===== src/rtl/traffic_pkg.sv =====
// Shared types and constants for the intersection phase sequencer:
// state codes, lamp patterns, default dwell times and duration helpers.
package traffic_pkg;

  typedef enum logic [2:0] {
    ALL_RED   = 3'd0,
    NS_GREEN  = 3'd1,
    NS_YELLOW = 3'd2,
    EW_GREEN  = 3'd3,
    EW_YELLOW = 3'd4,
    PED_WALK  = 3'd5,
    FLASH_ON  = 3'd6,
    FLASH_OFF = 3'd7
  } state_e;

  typedef enum logic {
    ROAD_NS = 1'b0,
    ROAD_EW = 1'b1
  } road_e;

  // {red, yellow, green}
  localparam logic [2:0] LAMP_RED = 3'b100;
  localparam logic [2:0] LAMP_YEL = 3'b010;
  localparam logic [2:0] LAMP_GRN = 3'b001;
  localparam logic [2:0] LAMP_OFF = 3'b000;

  localparam int DEF_GREEN_TIME     = 20;
  localparam int DEF_YELLOW_TIME    = 3;
  localparam int DEF_ALLRED_TIME    = 2;
  localparam int DEF_WALK_TIME      = 10;
  localparam int DEF_FLASH_ON_TIME  = 5;
  localparam int DEF_FLASH_OFF_TIME = 4;

  typedef struct packed {
    logic [5:0] green;
    logic [5:0] yellow;
    logic [5:0] allred;
    logic [5:0] walk;
    logic [5:0] flash_on;
    logic [5:0] flash_off;
  } durations_t;

  function automatic logic [5:0] phase_duration(
    input state_e     s,
    input durations_t d
  );
    phase_duration = d.allred;
    unique case (s)
      ALL_RED:   phase_duration = d.allred;
      NS_GREEN,
      EW_GREEN:  phase_duration = d.green;
      NS_YELLOW,
      EW_YELLOW: phase_duration = d.yellow;
      PED_WALK:  phase_duration = d.walk;
      FLASH_ON:  phase_duration = d.flash_on;
      FLASH_OFF: phase_duration = d.flash_off;
    endcase
  endfunction

  // The counter only reloads on a change of timer_value, so any two
  // equal durations would leave it stuck at zero across a transition.
  function automatic bit times_ok(
    input int g,
    input int y,
    input int a,
    input int w,
    input int fon,
    input int foff
  );
    int t [6];
    t = '{g, y, a, w, fon, foff};
    times_ok = 1'b1;
    for (int i = 0; i < 6; i++) begin
      if (t[i] < 1 || t[i] > 63) times_ok = 1'b0;
      for (int j = i + 1; j < 6; j++) begin
        if (t[i] == t[j]) times_ok = 1'b0;
      end
    end
  endfunction

endpackage


===== src/rtl/traffic_light_ctrl.sv =====
// Two-road intersection phase sequencer with pedestrian and night flash.
// In: clk, rst_n (async, active-high), counter_value, ped_req, night_mode.
// Out: timer_value, ns_light, ew_light, ped_walk, phase (all registered).
module traffic_light_ctrl
  import traffic_pkg::*;
#(
  parameter int GREEN_TIME     = DEF_GREEN_TIME,
  parameter int YELLOW_TIME    = DEF_YELLOW_TIME,
  parameter int ALLRED_TIME    = DEF_ALLRED_TIME,
  parameter int WALK_TIME      = DEF_WALK_TIME,
  parameter int FLASH_ON_TIME  = DEF_FLASH_ON_TIME,
  parameter int FLASH_OFF_TIME = DEF_FLASH_OFF_TIME
) (
  input  logic       clk,
  input  logic       rst_n,
  input  logic [5:0] counter_value,
  input  logic       ped_req,
  input  logic       night_mode,
  output logic [5:0] timer_value,
  output logic [2:0] ns_light,
  output logic [2:0] ew_light,
  output logic       ped_walk,
  output logic [2:0] phase
);

  localparam bit TIMES_OK = times_ok(
    GREEN_TIME, YELLOW_TIME, ALLRED_TIME,
    WALK_TIME, FLASH_ON_TIME, FLASH_OFF_TIME
  );

  if (!TIMES_OK) begin : g_bad_times
    $error("traffic_light_ctrl: durations must be distinct, 1..63");
  end

  localparam durations_t DUR = '{
    green:     6'(GREEN_TIME),
    yellow:    6'(YELLOW_TIME),
    allred:    6'(ALLRED_TIME),
    walk:      6'(WALK_TIME),
    flash_on:  6'(FLASH_ON_TIME),
    flash_off: 6'(FLASH_OFF_TIME)
  };

  function automatic state_e green_of(input road_e r);
    return (r == ROAD_NS) ? NS_GREEN : EW_GREEN;
  endfunction

  state_e     state_q, state_d;
  road_e      next_road_q, next_road_d;
  logic       blank_q, blank_d;
  logic       ped_pending_q, ped_pending_d;
  logic [2:0] ns_q, ns_d;
  logic [2:0] ew_q, ew_d;
  logic       walk_q, walk_d;
  logic [5:0] timer_q, timer_d;
  logic       phase_end;

  // The counter still holds the old zero until its negedge reload,
  // so the first cycle of every phase ignores counter_value.
  assign phase_end = (counter_value == 6'd0) && !blank_q;

  always_comb begin
    state_d     = state_q;
    next_road_d = next_road_q;
    if (phase_end) begin
      unique case (state_q)
        NS_GREEN:  state_d = NS_YELLOW;
        EW_GREEN:  state_d = EW_YELLOW;
        NS_YELLOW,
        EW_YELLOW: begin
          state_d     = ALL_RED;
          next_road_d = road_e'(~next_road_q);
        end
        ALL_RED: begin
          if (night_mode)         state_d = FLASH_ON;
          else if (ped_pending_q) state_d = PED_WALK;
          else                    state_d = green_of(next_road_q);
        end
        PED_WALK:  state_d = green_of(next_road_q);
        FLASH_ON:  state_d = FLASH_OFF;
        FLASH_OFF: state_d = night_mode ? FLASH_ON : ALL_RED;
      endcase
    end

    blank_d = (state_d != state_q);

    // Entry into the walk phase consumes the request, even one
    // arriving in that same cycle.
    if (state_d == PED_WALK && state_q != PED_WALK) begin
      ped_pending_d = 1'b0;
    end else begin
      ped_pending_d = ped_pending_q | ped_req;
    end

    ns_d   = LAMP_RED;
    ew_d   = LAMP_RED;
    walk_d = 1'b0;
    unique case (state_d)
      NS_GREEN:  ns_d = LAMP_GRN;
      NS_YELLOW: ns_d = LAMP_YEL;
      EW_GREEN:  ew_d = LAMP_GRN;
      EW_YELLOW: ew_d = LAMP_YEL;
      PED_WALK:  walk_d = 1'b1;
      FLASH_ON: begin
        ns_d = LAMP_YEL;
        ew_d = LAMP_YEL;
      end
      FLASH_OFF: begin
        ns_d = LAMP_OFF;
        ew_d = LAMP_OFF;
      end
      ALL_RED: ;
    endcase

    timer_d = phase_duration(state_d, DUR);
  end

  always_ff @(posedge clk or posedge rst_n) begin
    if (rst_n) begin
      state_q       <= ALL_RED;
      next_road_q   <= ROAD_NS;
      blank_q       <= 1'b1;
      ped_pending_q <= 1'b0;
      ns_q          <= LAMP_RED;
      ew_q          <= LAMP_RED;
      walk_q        <= 1'b0;
      timer_q       <= DUR.allred;
    end else begin
      state_q       <= state_d;
      next_road_q   <= next_road_d;
      blank_q       <= blank_d;
      ped_pending_q <= ped_pending_d;
      ns_q          <= ns_d;
      ew_q          <= ew_d;
      walk_q        <= walk_d;
      timer_q       <= timer_d;
    end
  end

  assign timer_value = timer_q;
  assign ns_light    = ns_q;
  assign ew_light    = ew_q;
  assign ped_walk    = walk_q;
  assign phase       = state_q;

endmodule

===== config.mk =====
export PLATFORM = ihp-sg13g2
export DESIGN_NAME = traffic_light_ctrl
export DESIGN_NICKNAME = d
export VERILOG_FILES = /design/src/rtl/traffic_pkg.sv /design/src/rtl/traffic_light_ctrl.sv
export SDC_FILE = /design/constraint.sdc
export NUM_CORES = 1
export LEC_CHECK = 0
export BUFFER_PORTS_ARGS = -buffer_cell sg13g2_buf_4
export CORE_AREA = 18 18 81 84
export CTS_BUF_LIST = sg13g2_buf_16
export DETAILED_ROUTE_END_ITERATION = 10
export DIE_AREA = 0 0 99 102
export PLACE_DENSITY = 0.63
export SLEW_MARGIN = 30
export SYNTH_ARGS = -nofsm -noshare
export SYNTH_HDL_FRONTEND = slang
export SYNTH_SLANG_ARGS = --single-unit

===== constraint.sdc =====
create_clock -name clk -period 1.7 [get_ports clk]
set_clock_uncertainty 0.15 [all_clocks]
set_input_delay 0.085 -clock clk [delete_from_list [all_inputs] [get_ports clk]]
set_output_delay 0.085 -clock clk [all_outputs]
set_load 0.02 [all_outputs]

==> metrics.yaml, run 1 <==
run_status:
  status: "complete, no violations"
timing:
  rsz0062_at_grt: "false"
  finalSetupViolations: 0
  hold_violations: 0
  finalSetupTns_ns: 0
  maxSlewViolCount: 0
  period_share_pct: 84.1
  finalCriticalPeriod_ns: 1.43
  drv_fanout: 0
  worst_slew_pin_slew_ns: 0.281
  relSlewSlack_pct: 88.8
  fin_hold_ws_ns: 0.0509
  max_freq_ghz: 0.700
critical_path:
  path_depth: 6
  crit_fanout: 5
  crit_chain: "buf_1, inv_1, nor2_1, a22oi_1, a221oi_1, xnor2_1"
  ff2ff_setup_slack_ns: 0.27
  regToRegStartpoint: "phase[2]"
  cp_top_family: "compound AO/OA/AOI/OAI gates"
  critical_path.endpoint: "ns_light[2]"
  reg2reg_depth: 6
  worstPathArrival_ns: 1.27
  crit_path_max_incr_delay_ns: 0.29
  path_class: "reg -> reg"
  path_buf_inv: 2
  cpMaxStageDelayCell: "a221oi_1"
  worstSetupStartpointType: "flip-flop"
  crit_path_end_kind: "flip-flop"
  crit_start: "phase[2]"
  required_ns: 1.54
  r2r_end: "ns_light[2]"
finish:
  final_cell_area_um2: 1990
  fillCellCount: 228
  mostFrequentLayoutCells: "buf_4 (24), dfrbpq_1 (17), inv_1 (14)"
  area_growth_pct: 41.3
  final_common_cell: "buf_4"
  final_nets: 120
  n_antenna_cell: 0
  drive_gt1_share_pct: 28.8
drt:
  route.metal4.wl_um: 6
  drc: 0
  dr.pass1.iters: 4
  finalWirelength_um: 2540
  wl_per_cell_um: 22.9
  ant_nets: 0
  vias: 593
  wl_metal2_um: 1410
  dr_wl_metal3_um: 1120
  viasPerCell: 5.34
  drtIter0Drc: 34
yosys:
  yosysSeqAreaShare_pct: 59.1
  syn_avg_cell_area_um2: 18.3
  synth_cell_types: 23
  yosys_warnings: 2
  syn-instance-count: 77
  synth_seq_cells: 17
  synth_area_um2: 1410
  synth_nets: 87
clock_tree:
  cts_made_buffers: 5
  cts_sinks: 17
  ctsRootBufferMaster: "buf_16"
  insertion_delay_ns: 0.13
  cts.htree.levels: 2
  cts_setup_buffers: 0
  cts_tree: "built"
  cts_buffer_depth: 2
  cts.clk_slew.worst_paths_ns: 0.02
grt:
  antenna_found_initial: 0
  grt_pass1_vias: 596
  grt_start_max_net_pins: 9
  grt_pass1_wl_um: 4000
  grt-ovfl-total: 0
  grt_usage_pct: 3.83
placed_design:
  dp_hpwl_um: 2030
  globalplace.congestion: 0.492
  placed_area_um2: 1730
  portBuffers: 24
floorplan:
  start_util_pct: 35.2
  die-height_um: 102
  num_rows: 17
  tap_cells: 0
  die_w_um: 99
  io_pins: 26
  coreArea_um2: 4010
  die-area_um2: 10100
power_and_ir_drop:
  vdd_drop_max_mv: 6.04
  power.leakage_uw: 0.144
  power.density_nw_per_um2: 909
hold_path:
  hold_path.class: "in -> async"
flow_run:
  maxCapViolCount: 0
[cell families after synthesis]
family          share of synthesized area (%)
compound gates                           10.4
xor+xnor                                 3.09
buf+inv                                  9.14
flops                                    59.1
mux                                      2.70
other cells                             0.515
simple gates                             15.1
[metal layers]
layer,global-route usage (%),share of wire (%)
Metal4,0,0.24
Metal3,5.98,44
Metal2,9.69,55
Metal5,0,0
[final cells by class]
class / instances / area (µm²) / area share [%]
flip-flops and latches: 17 / 833 / 41.8
multi-input cells: 43 / 441 / 22.1
repair buffers: 30 / 401 / 20.1
clock buffers: 5 / 227 / 11.4
inverters: 12 / 67.1 / 3.37
clock inverters: 3 / 16.3 / 0.820
tie cells: 1 / 7.26 / 0.364
[worst reg2reg max path: cells and delay by family (launching register included)]
family / cells / stage delay [ns]
AO/OA/AOI/OAI: 2 / 0.43
flip-flops: 1 / 0.21
buffers and inverters: 2 / 0.23
XOR/XNOR: 1 / 0.15
AND/OR/NAND/NOR: 1 / 0.12
[what timing repair did]
item,CTS,global route
hold buffers,1,0
endpoints found under the setup margin,0,0
resized for setup,0,0
endpoints found under the hold margin,1,0
[worst min-delay path by stage]
stage / from / endpoint / slack (ns) / cells past startpoint
after floorplan: ped_req / ped_pending_q / 0.04 / 2
after CTS: rst_n / ns_light[1] / 0.05 / 2
after global placement: ped_req / ped_pending_q / 0.12 / 3
after global routing: rst_n / ns_light[1] / 0.06 / 2
final: rst_n / ns_light[1] / 0.05 / 2
after detailed placement: ped_req / ped_pending_q / 0.12 / 3
[report_power, final]
group / switching (µW) / total [µW] / internal (µW)
clock: 132 / 564 / 432
combinational: 248 / 470 / 223
sequential: 48.3 / 776 / 728
total: 428 / 1810 / 1380
[cell usage after synthesis (all sizes together)]
| cell | number | area (µm²) |
|---|---|---|
| nand2 | 2 | 14.5 |
| o21ai | 3 | 27.2 |
| xor2 | 1 | 14.5 |
| nand2b | 1 | 9.07 |
| mux2 | 2 | 38.1 |
| and4 | 1 | 14.5 |
| a221oi | 1 | 14.5 |
| tielo | 1 | 7.26 |
| buf | 4 | 61.7 |
| nor3 | 4 | 43.5 |
| nor2 | 7 | 50.8 |
| or3 | 2 | 25.4 |
| or2 | 2 | 18.1 |
| inv | 12 | 67.1 |
| a22oi | 3 | 32.5 |
| a21oi | 8 | 72.6 |
| dfrbpq | 17 | 833 |
| and2 | 4 | 36.3 |
| xnor2 | 2 | 29.0 |
[flip-flops by register name, indices dropped and copies added, names as in the netlist]
name / count
blank_q: 1
ped_pending_q: 1
timer_value: 5
ns_light: 3
phase: 3
next_road_q: 1
ew_light: 3
[per-stage QoR]
stage	total power, µW	setup slack (ns)	cells	util, %
6_report	1810	0.271	111	49.7
5_1_grt	1900	0.133	111	49.7
4_1_cts	1830	0.280	111	49.7
3_5_place_dp	1250	0.289	102	43.2
3_3_place_gp	1250	0.338	102	43.2
2_1_floorplan	1040	0.398	77	-
(Power assumes the default switching activity.)
==> run 2, diff against run 1 <==
--- a/config.mk
+++ b/config.mk
@@ -10,7 +10,7 @@
 export CTS_BUF_LIST = sg13g2_buf_16
 export DETAILED_ROUTE_END_ITERATION = 10
 export DIE_AREA = 0 0 99 102
-export PLACE_DENSITY = 0.63
+export PLACE_DENSITY = 0.65
 export SLEW_MARGIN = 30
 export SYNTH_ARGS = -nofsm -noshare
 export SYNTH_HDL_FRONTEND = slang
==> constraint.sdc (replaced) <==
create_clock -name clk -period 1.25 [get_ports clk]
set_clock_uncertainty 0.15 [all_clocks]
set_input_delay 0.0625 -clock clk [delete_from_list [all_inputs] [get_ports clk]]
set_output_delay 0.0625 -clock clk [all_outputs]
set_load 0.02 [all_outputs]
==> metrics.yaml, run 2 (synthesis results as in run 1) <==
run_status:
  status: "complete, no violations"  # unchanged
power_and_ir_drop:
  power_uw: 2570  # was 1810 µW
  vdd_drop_max_mv: 4.98  # was 6.04 mV
  pwr-share-comb_pct: 28.9  # was 26.0%
  power.leakage_uw: 0.134  # was 0.144 µW
  p_seq_share_pct: 40.9  # was 42.9%
  power.internal_uw: 1950  # was 1380 µW
  power.density_nw_per_um2: 1190  # was 909 nW/µm²
  p_clk_share_pct: 30.2  # was 31.2%
  switchingPower_uw: 620  # was 428 µW
  switching_share_pct: 24.2  # was 23.6%
grt:
  grt_pass1_wl_um: 4300  # was 4000 µm
  grt_pass1_vias: 666  # was 596
  antenna_found_initial: 0  # unchanged
  grt-ovfl-total: 0  # unchanged
  grt_usage_pct: 4.04  # was 3.83%
  grt_start_max_net_pins: 9  # unchanged
finish:
  final_cell_area_um2: 2160  # was 1990 µm²
  final_common_cell: "buf_4"  # unchanged
  mostFrequentLayoutCells: "buf_4 (26), dfrbpq_1 (15), inv_1 (12)"  # was buf_4 (24), dfrbpq_1 (17), inv_1 (14)
  n_antenna_cell: 0  # unchanged
  largest_reg_flops: 5  # unchanged
  final_nets: 133  # was 120
  instances_no_fill: 124  # was 111
  final_core_util_pct: 53.8  # was 49.7%
  drive_gt1_share_pct: 37.1  # was 28.8%
  area_growth_pct: 52.9  # was 41.3%
floorplan:
  die-height_um: 102  # unchanged
  io_pins: 26  # unchanged
  die_w_um: 99  # unchanged
  num_rows: 17  # unchanged
  die-area_um2: 10100  # unchanged
  coreArea_um2: 4010  # unchanged
  tap_cells: 0  # unchanged
  start_util_pct: 35.2  # unchanged
critical_path:
  worstSetupStartpointType: "flip-flop"  # unchanged
  worstPathArrival_ns: 1.07  # was 1.27 ns
  path_class: "reg -> reg"  # unchanged
  required_ns: 1.11  # was 1.54 ns
  crit_fanout: 4  # was 5
  crit_path_end_kind: "flip-flop"  # unchanged
drt:
  vias: 681  # was 593
  finalWirelength_um: 2840  # was 2540 µm
  route.metal4.wl_um: 71  # was 6 µm
  drtIter0Drc: 35  # was 34
  dr_wl_metal3_um: 1200  # was 1120 µm
  ant_nets: 0  # unchanged
  drc: 0  # unchanged
  viasPerCell: 5.49  # was 5.34
  dr.pass1.iters: 4  # unchanged
  wl_per_cell_um: 22.9  # about the same
  wl_metal2_um: 1570  # was 1410 µm
clock_tree:
  cts_made_buffers: 5  # unchanged
  insertion_delay_ns: 0.13  # about the same
  cts_buffer_depth: 2  # unchanged
  cts.clk_slew.worst_paths_ns: 0.02  # about the same
  ctsRootBufferMaster: "buf_16"  # unchanged
  cts_sinks: 17  # unchanged
  cts_tree: "built"  # unchanged
  cts.htree.levels: 2  # unchanged
timing:
  max_freq_ghz: 0.823  # was 0.700 GHz
  finalSetupTns_ns: 0  # unchanged
  finalSetupViolations: 0  # unchanged
  rsz0062_at_grt: "true"  # was false
  hold_violations: 0  # unchanged
  finalCriticalPeriod_ns: 1.22  # was 1.43 ns
  maxSlewViolCount: 0  # unchanged
  relSlewSlack_pct: 92.4  # was 88.8%
  period_share_pct: 97.2  # was 84.1%
  drv_fanout: 0  # unchanged
  worst_slew_pin_slew_ns: 0.191  # was 0.281 ns
hold_path:
  hold_path.class: "in -> async"  # unchanged
placed_design:
  dp_hpwl_um: 2230  # was 2030 µm
  portBuffers: 24  # unchanged
  dp_cells: 112  # was 102
  placed_area_um2: 1820  # was 1730 µm²
  globalplace.congestion: 0.452  # was 0.492
flow_run:
  maxCapViolCount: 0  # unchanged
[run 2: timing repair]
| item | in CTS | in global routing |
|---|---|---|
| setup buffers | 0 | 3 |
| endpoints found under the setup margin | 0 | 12 |
| resized for setup | 0 | 11 |
| endpoints found under the hold margin | 1 | 0 |
| hold buffers | 1 | 0 |
[run 2: cell type report]
cell class | count | area (µm²)
fill | 227 | 1850
sequential | 17 | 836
timing repair buffer | 43 | 533
multi-input combinational | 43 | 454
clock buffer | 5 | 227
inverter | 12 | 81.6
clock inverter | 3 | 16.3
tie | 1 | 7.26
[run 2: metal layers]
metal   up-vias  track usage [%]  share of wire [%]
Metal4        0                0                2.5
Metal5        -                0                  0
Metal3       14             5.98                 42
Metal1      359                -                  -
Metal2      308             10.6                 55
[run 2: power by group through the flow]
| stage | logic [µW] | registers [µW] | clock network [µW] |
|---|---|---|---|
| 6_report | 742 | 1050 | 774 |
| 5_1_grt | 811 | 1070 | 811 |
| 3_5_place_dp | 709 | 1050 | 0 |
| 2_1_floorplan | 297 | 1130 | 0 |
| 4_1_cts | 713 | 1050 | 786 |
| 3_3_place_gp | 694 | 1050 | 0 |
[run 2: worst paths after layout]
| check | slack [ns] | cells after the start | endpoint | start |
|---|---|---|---|---|
| setup / recovery | 0.03 | 6 | ns_light[2] | phase[0] |
| hold / removal | 0.1 | 2 | ns_light[2] | rst_n |
| setup reg to reg | 0.03 | 6 | ns_light[2] | phase[0] |
| hold reg to reg | 0.13 | 1 | next_road_q | next_road_q |
| max in group asynchronous | 0.64 | 3 | next_road_q | rst_n |
| min in group clk | 0.13 | 1 | next_road_q | next_road_q |
[run 2: worst max-delay path: stages, from the launching register on]
cell and delay [ns]:
dfrbpq_2 0.19, or2_1 0.11, or3_1 0.13, mux2_2 0.15, a221oi_1 0.13, buf_2 0.13, xnor2_1 0.09
[run 2: metrics by stage]
| stage | worst slack, ns | hold slack (ns) |
|---|---|---|
| floorplan | -0.0346 | 0.0199 |
| global placement | 0.00780 | 0.135 |
| detailed placement | 0.00424 | 0.121 |
| CTS | 0.00256 | 0.105 |
| global route | -0.0308 | 0.130 |
| finish | 0.0348 | 0.0986 |
==> run 3, diff against run 2 <==
--- a/config.mk
+++ b/config.mk
@@ -6,10 +6,10 @@
 export NUM_CORES = 1
 export LEC_CHECK = 0
 export BUFFER_PORTS_ARGS = -buffer_cell sg13g2_buf_4
-export CORE_AREA = 18 18 81 84
+export CORE_AREA = 20 20 83 86
 export CTS_BUF_LIST = sg13g2_buf_16
 export DETAILED_ROUTE_END_ITERATION = 10
-export DIE_AREA = 0 0 99 102
+export DIE_AREA = 0 0 103 106
 export PLACE_DENSITY = 0.65
 export SLEW_MARGIN = 30
 export SYNTH_ARGS = -nofsm -noshare
==> metrics.yaml, run 3 (synthesis results as in run 1) <==
run_status:
  status: "complete, no violations"  # unchanged
floorplan:
  tap_cells: 0  # unchanged
  die-area_um2: 10900  # was 10100 µm²
  io_pins: 26  # unchanged
  die_w_um: 103  # was 99 µm
  die-height_um: 106  # was 102 µm
  start_util_pct: 37.4  # was 35.2%
  coreArea_um2: 3770  # was 4010 µm²
  num_rows: 16  # was 17
finish:
  n_antenna_cell: 0  # unchanged
  fillCellCount: 194  # was 227
  final_nets: 139  # was 133
  mostFrequentLayoutCells: "buf_4 (24), buf_1 (17), dfrbpq_1 (14)"  # was buf_4 (26), dfrbpq_1 (15), inv_1 (12)
  area_growth_pct: 54.7  # was 52.9%
  drive_gt1_share_pct: 37.7  # was 37.1%
  largest_reg_flops: 5  # unchanged
  final_common_cell: "buf_4"  # unchanged
power_and_ir_drop:
  pwr-share-comb_pct: 29.9  # was 28.9%
  p_seq_share_pct: 40.3  # was 40.9%
  p_clk_share_pct: 29.8  # was 30.2%
  switchingPower_uw: 641  # was 620 µW
  power.leakage_uw: 0.120  # was 0.134 µW
  power.density_nw_per_um2: 1190  # about the same
  power.internal_uw: 1960  # was 1950 µW
  switching_share_pct: 24.6  # was 24.2%
  power_uw: 2610  # was 2570 µW
  vdd_drop_max_mv: 7.34  # was 4.98 mV
drt:
  vias: 688  # was 681
  wl_per_cell_um: 22.5  # was 22.9 µm
  dr.pass1.iters: 4  # unchanged
  finalWirelength_um: 2920  # was 2840 µm
  drtIter0Drc: 50  # was 35
  viasPerCell: 5.29  # was 5.49
  drc: 0  # unchanged
  ant_nets: 0  # unchanged
clock_tree:
  cts_sinks: 17  # unchanged
  cts_tree: "built"  # unchanged
  cts.htree.levels: 2  # unchanged
  cts.clk_slew.worst_paths_ns: 0.02  # about the same
  cts_made_buffers: 5  # unchanged
  ctsRootBufferMaster: "buf_16"  # unchanged
  insertion_delay_ns: 0.13  # about the same
  cts_buffer_depth: 2  # unchanged
flow_run:
  maxCapViolCount: 0  # unchanged
timing:
  rsz0062_at_grt: "true"  # unchanged
  hold_violations: 0  # unchanged
  relSlewSlack_pct: 92.0  # was 92.4%
  finalSetupViolations: 0  # unchanged
  finalSetupTns_ns: 0  # unchanged
  period_share_pct: 99.9  # was 97.2%
  setup_ws_ns: 0.000715  # was 0.0348 ns
  max_freq_ghz: 0.800  # was 0.823 GHz
  maxSlewViolCount: 0  # unchanged
  worst_slew_pin_slew_ns: 0.200  # was 0.191 ns
  drv_fanout: 0  # unchanged
  finalCriticalPeriod_ns: 1.25  # was 1.22 ns
grt:
  antenna_found_initial: 0  # unchanged
  grt_usage_pct: 4.07  # was 4.04%
  grt-ovfl-total: 0  # unchanged
  grt_start_max_net_pins: 9  # unchanged
  grt_pass1_vias: 717  # was 666
  grt_pass1_wl_um: 4770  # was 4300 µm
hold_path:
  hold_path.class: "in -> async"  # unchanged
critical_path:
  worstPathArrival_ns: 1.10  # was 1.07 ns
  crit_chain: "or2_1, or3_1, mux2_2, a221oi_1, buf_2, xnor2_1"  # unchanged
  crit_path_end_kind: "flip-flop"  # unchanged
  path_class: "reg -> reg"  # unchanged
  path_buf_inv: 1  # unchanged
  crit_path_max_incr_delay_ns: 0.18  # was 0.19 ns
  cp_top_family: "simple AND/OR/NAND/NOR gates"  # unchanged
  worstSetupStartpointType: "flip-flop"  # unchanged
  cpMaxStageDelayCell: "dfrbpq_2"  # unchanged
  required_ns: 1.10  # was 1.11 ns
  crit_fanout: 4  # unchanged
placed_design:
  dp_hpwl_um: 2290  # was 2230 µm
  globalplace.congestion: 0.491  # was 0.452
  portBuffers: 24  # unchanged
  place_ws_ns: -0.0401  # was 0.00424 ns
[run 3: changes by cell type in the layout (fill, tap and decap cells not counted), sizes merged]
cell,delta
buf,+6
[run 3: power groups by stage]
| stage | clock [µW] | combinational, µW | sequential (µW) |
|---|---|---|---|
| detailed placement | 0 | 715 | 1050 |
| global placement | 0 | 707 | 1050 |
| finish | 776 | 779 | 1050 |
| CTS | 788 | 737 | 1050 |
| global route | 817 | 857 | 1060 |
| floorplan | 0 | 297 | 1130 |
[run 3: worst paths after layout]
kind / end / cells after the start / from / slack [ns]
hold reg to reg: next_road_q / 1 / next_road_q / 0.15
setup reg to reg: ns_light[2] / 6 / phase[0] / 0.0007
hold / removal: timer_value[2] / 2 / rst_n / 0.15
max in group asynchronous: ew_light[2] / 3 / rst_n / 0.61
min in group clk: next_road_q / 1 / next_road_q / 0.15
setup / recovery: ns_light[2] / 6 / phase[0] / 0.0007
[run 3: repair_timing]
item,4_1_cts,5_1_grt
setup buffers,2,5
hold buffers,1,0
hold endpoints to repair,1,0
pin swaps,2,5
setup endpoints to repair,2,14
gates resized for setup,1,10
[run 3: cell type report]
type | count | area [µm²] | area share, %
Timing Repair Buffer | 49 | 552 | 25.3
Tie cell | 1 | 7.26 | 0.333
Clock buffer | 5 | 227 | 10.4
Inverter | 12 | 74.4 | 3.41
Clock inverter | 3 | 16.3 | 0.749
Sequential cell | 17 | 838 | 38.4
Multi-Input combinational cell | 43 | 466 | 21.4
[run 3: stage by stage]
stage / cells / util, % / hold slack [ns] / cell area (µm²)
global placement: 114 / 48.6 / 0.128 / 1830
floorplan: 77 / - / 0.0199 / 1410
detailed placement: 114 / 48.6 / 0.139 / 1830
global route: 130 / 57.8 / 0.169 / 2180
finish: 130 / 57.8 / 0.147 / 2180
CTS: 125 / 56.0 / 0.147 / 2110
[run 3: layer usage]
layer	routed length, µm	track usage (%)
Metal3	1070	5.27
Metal4	51	0
Metal5	0	0
Metal2	1800	12.0
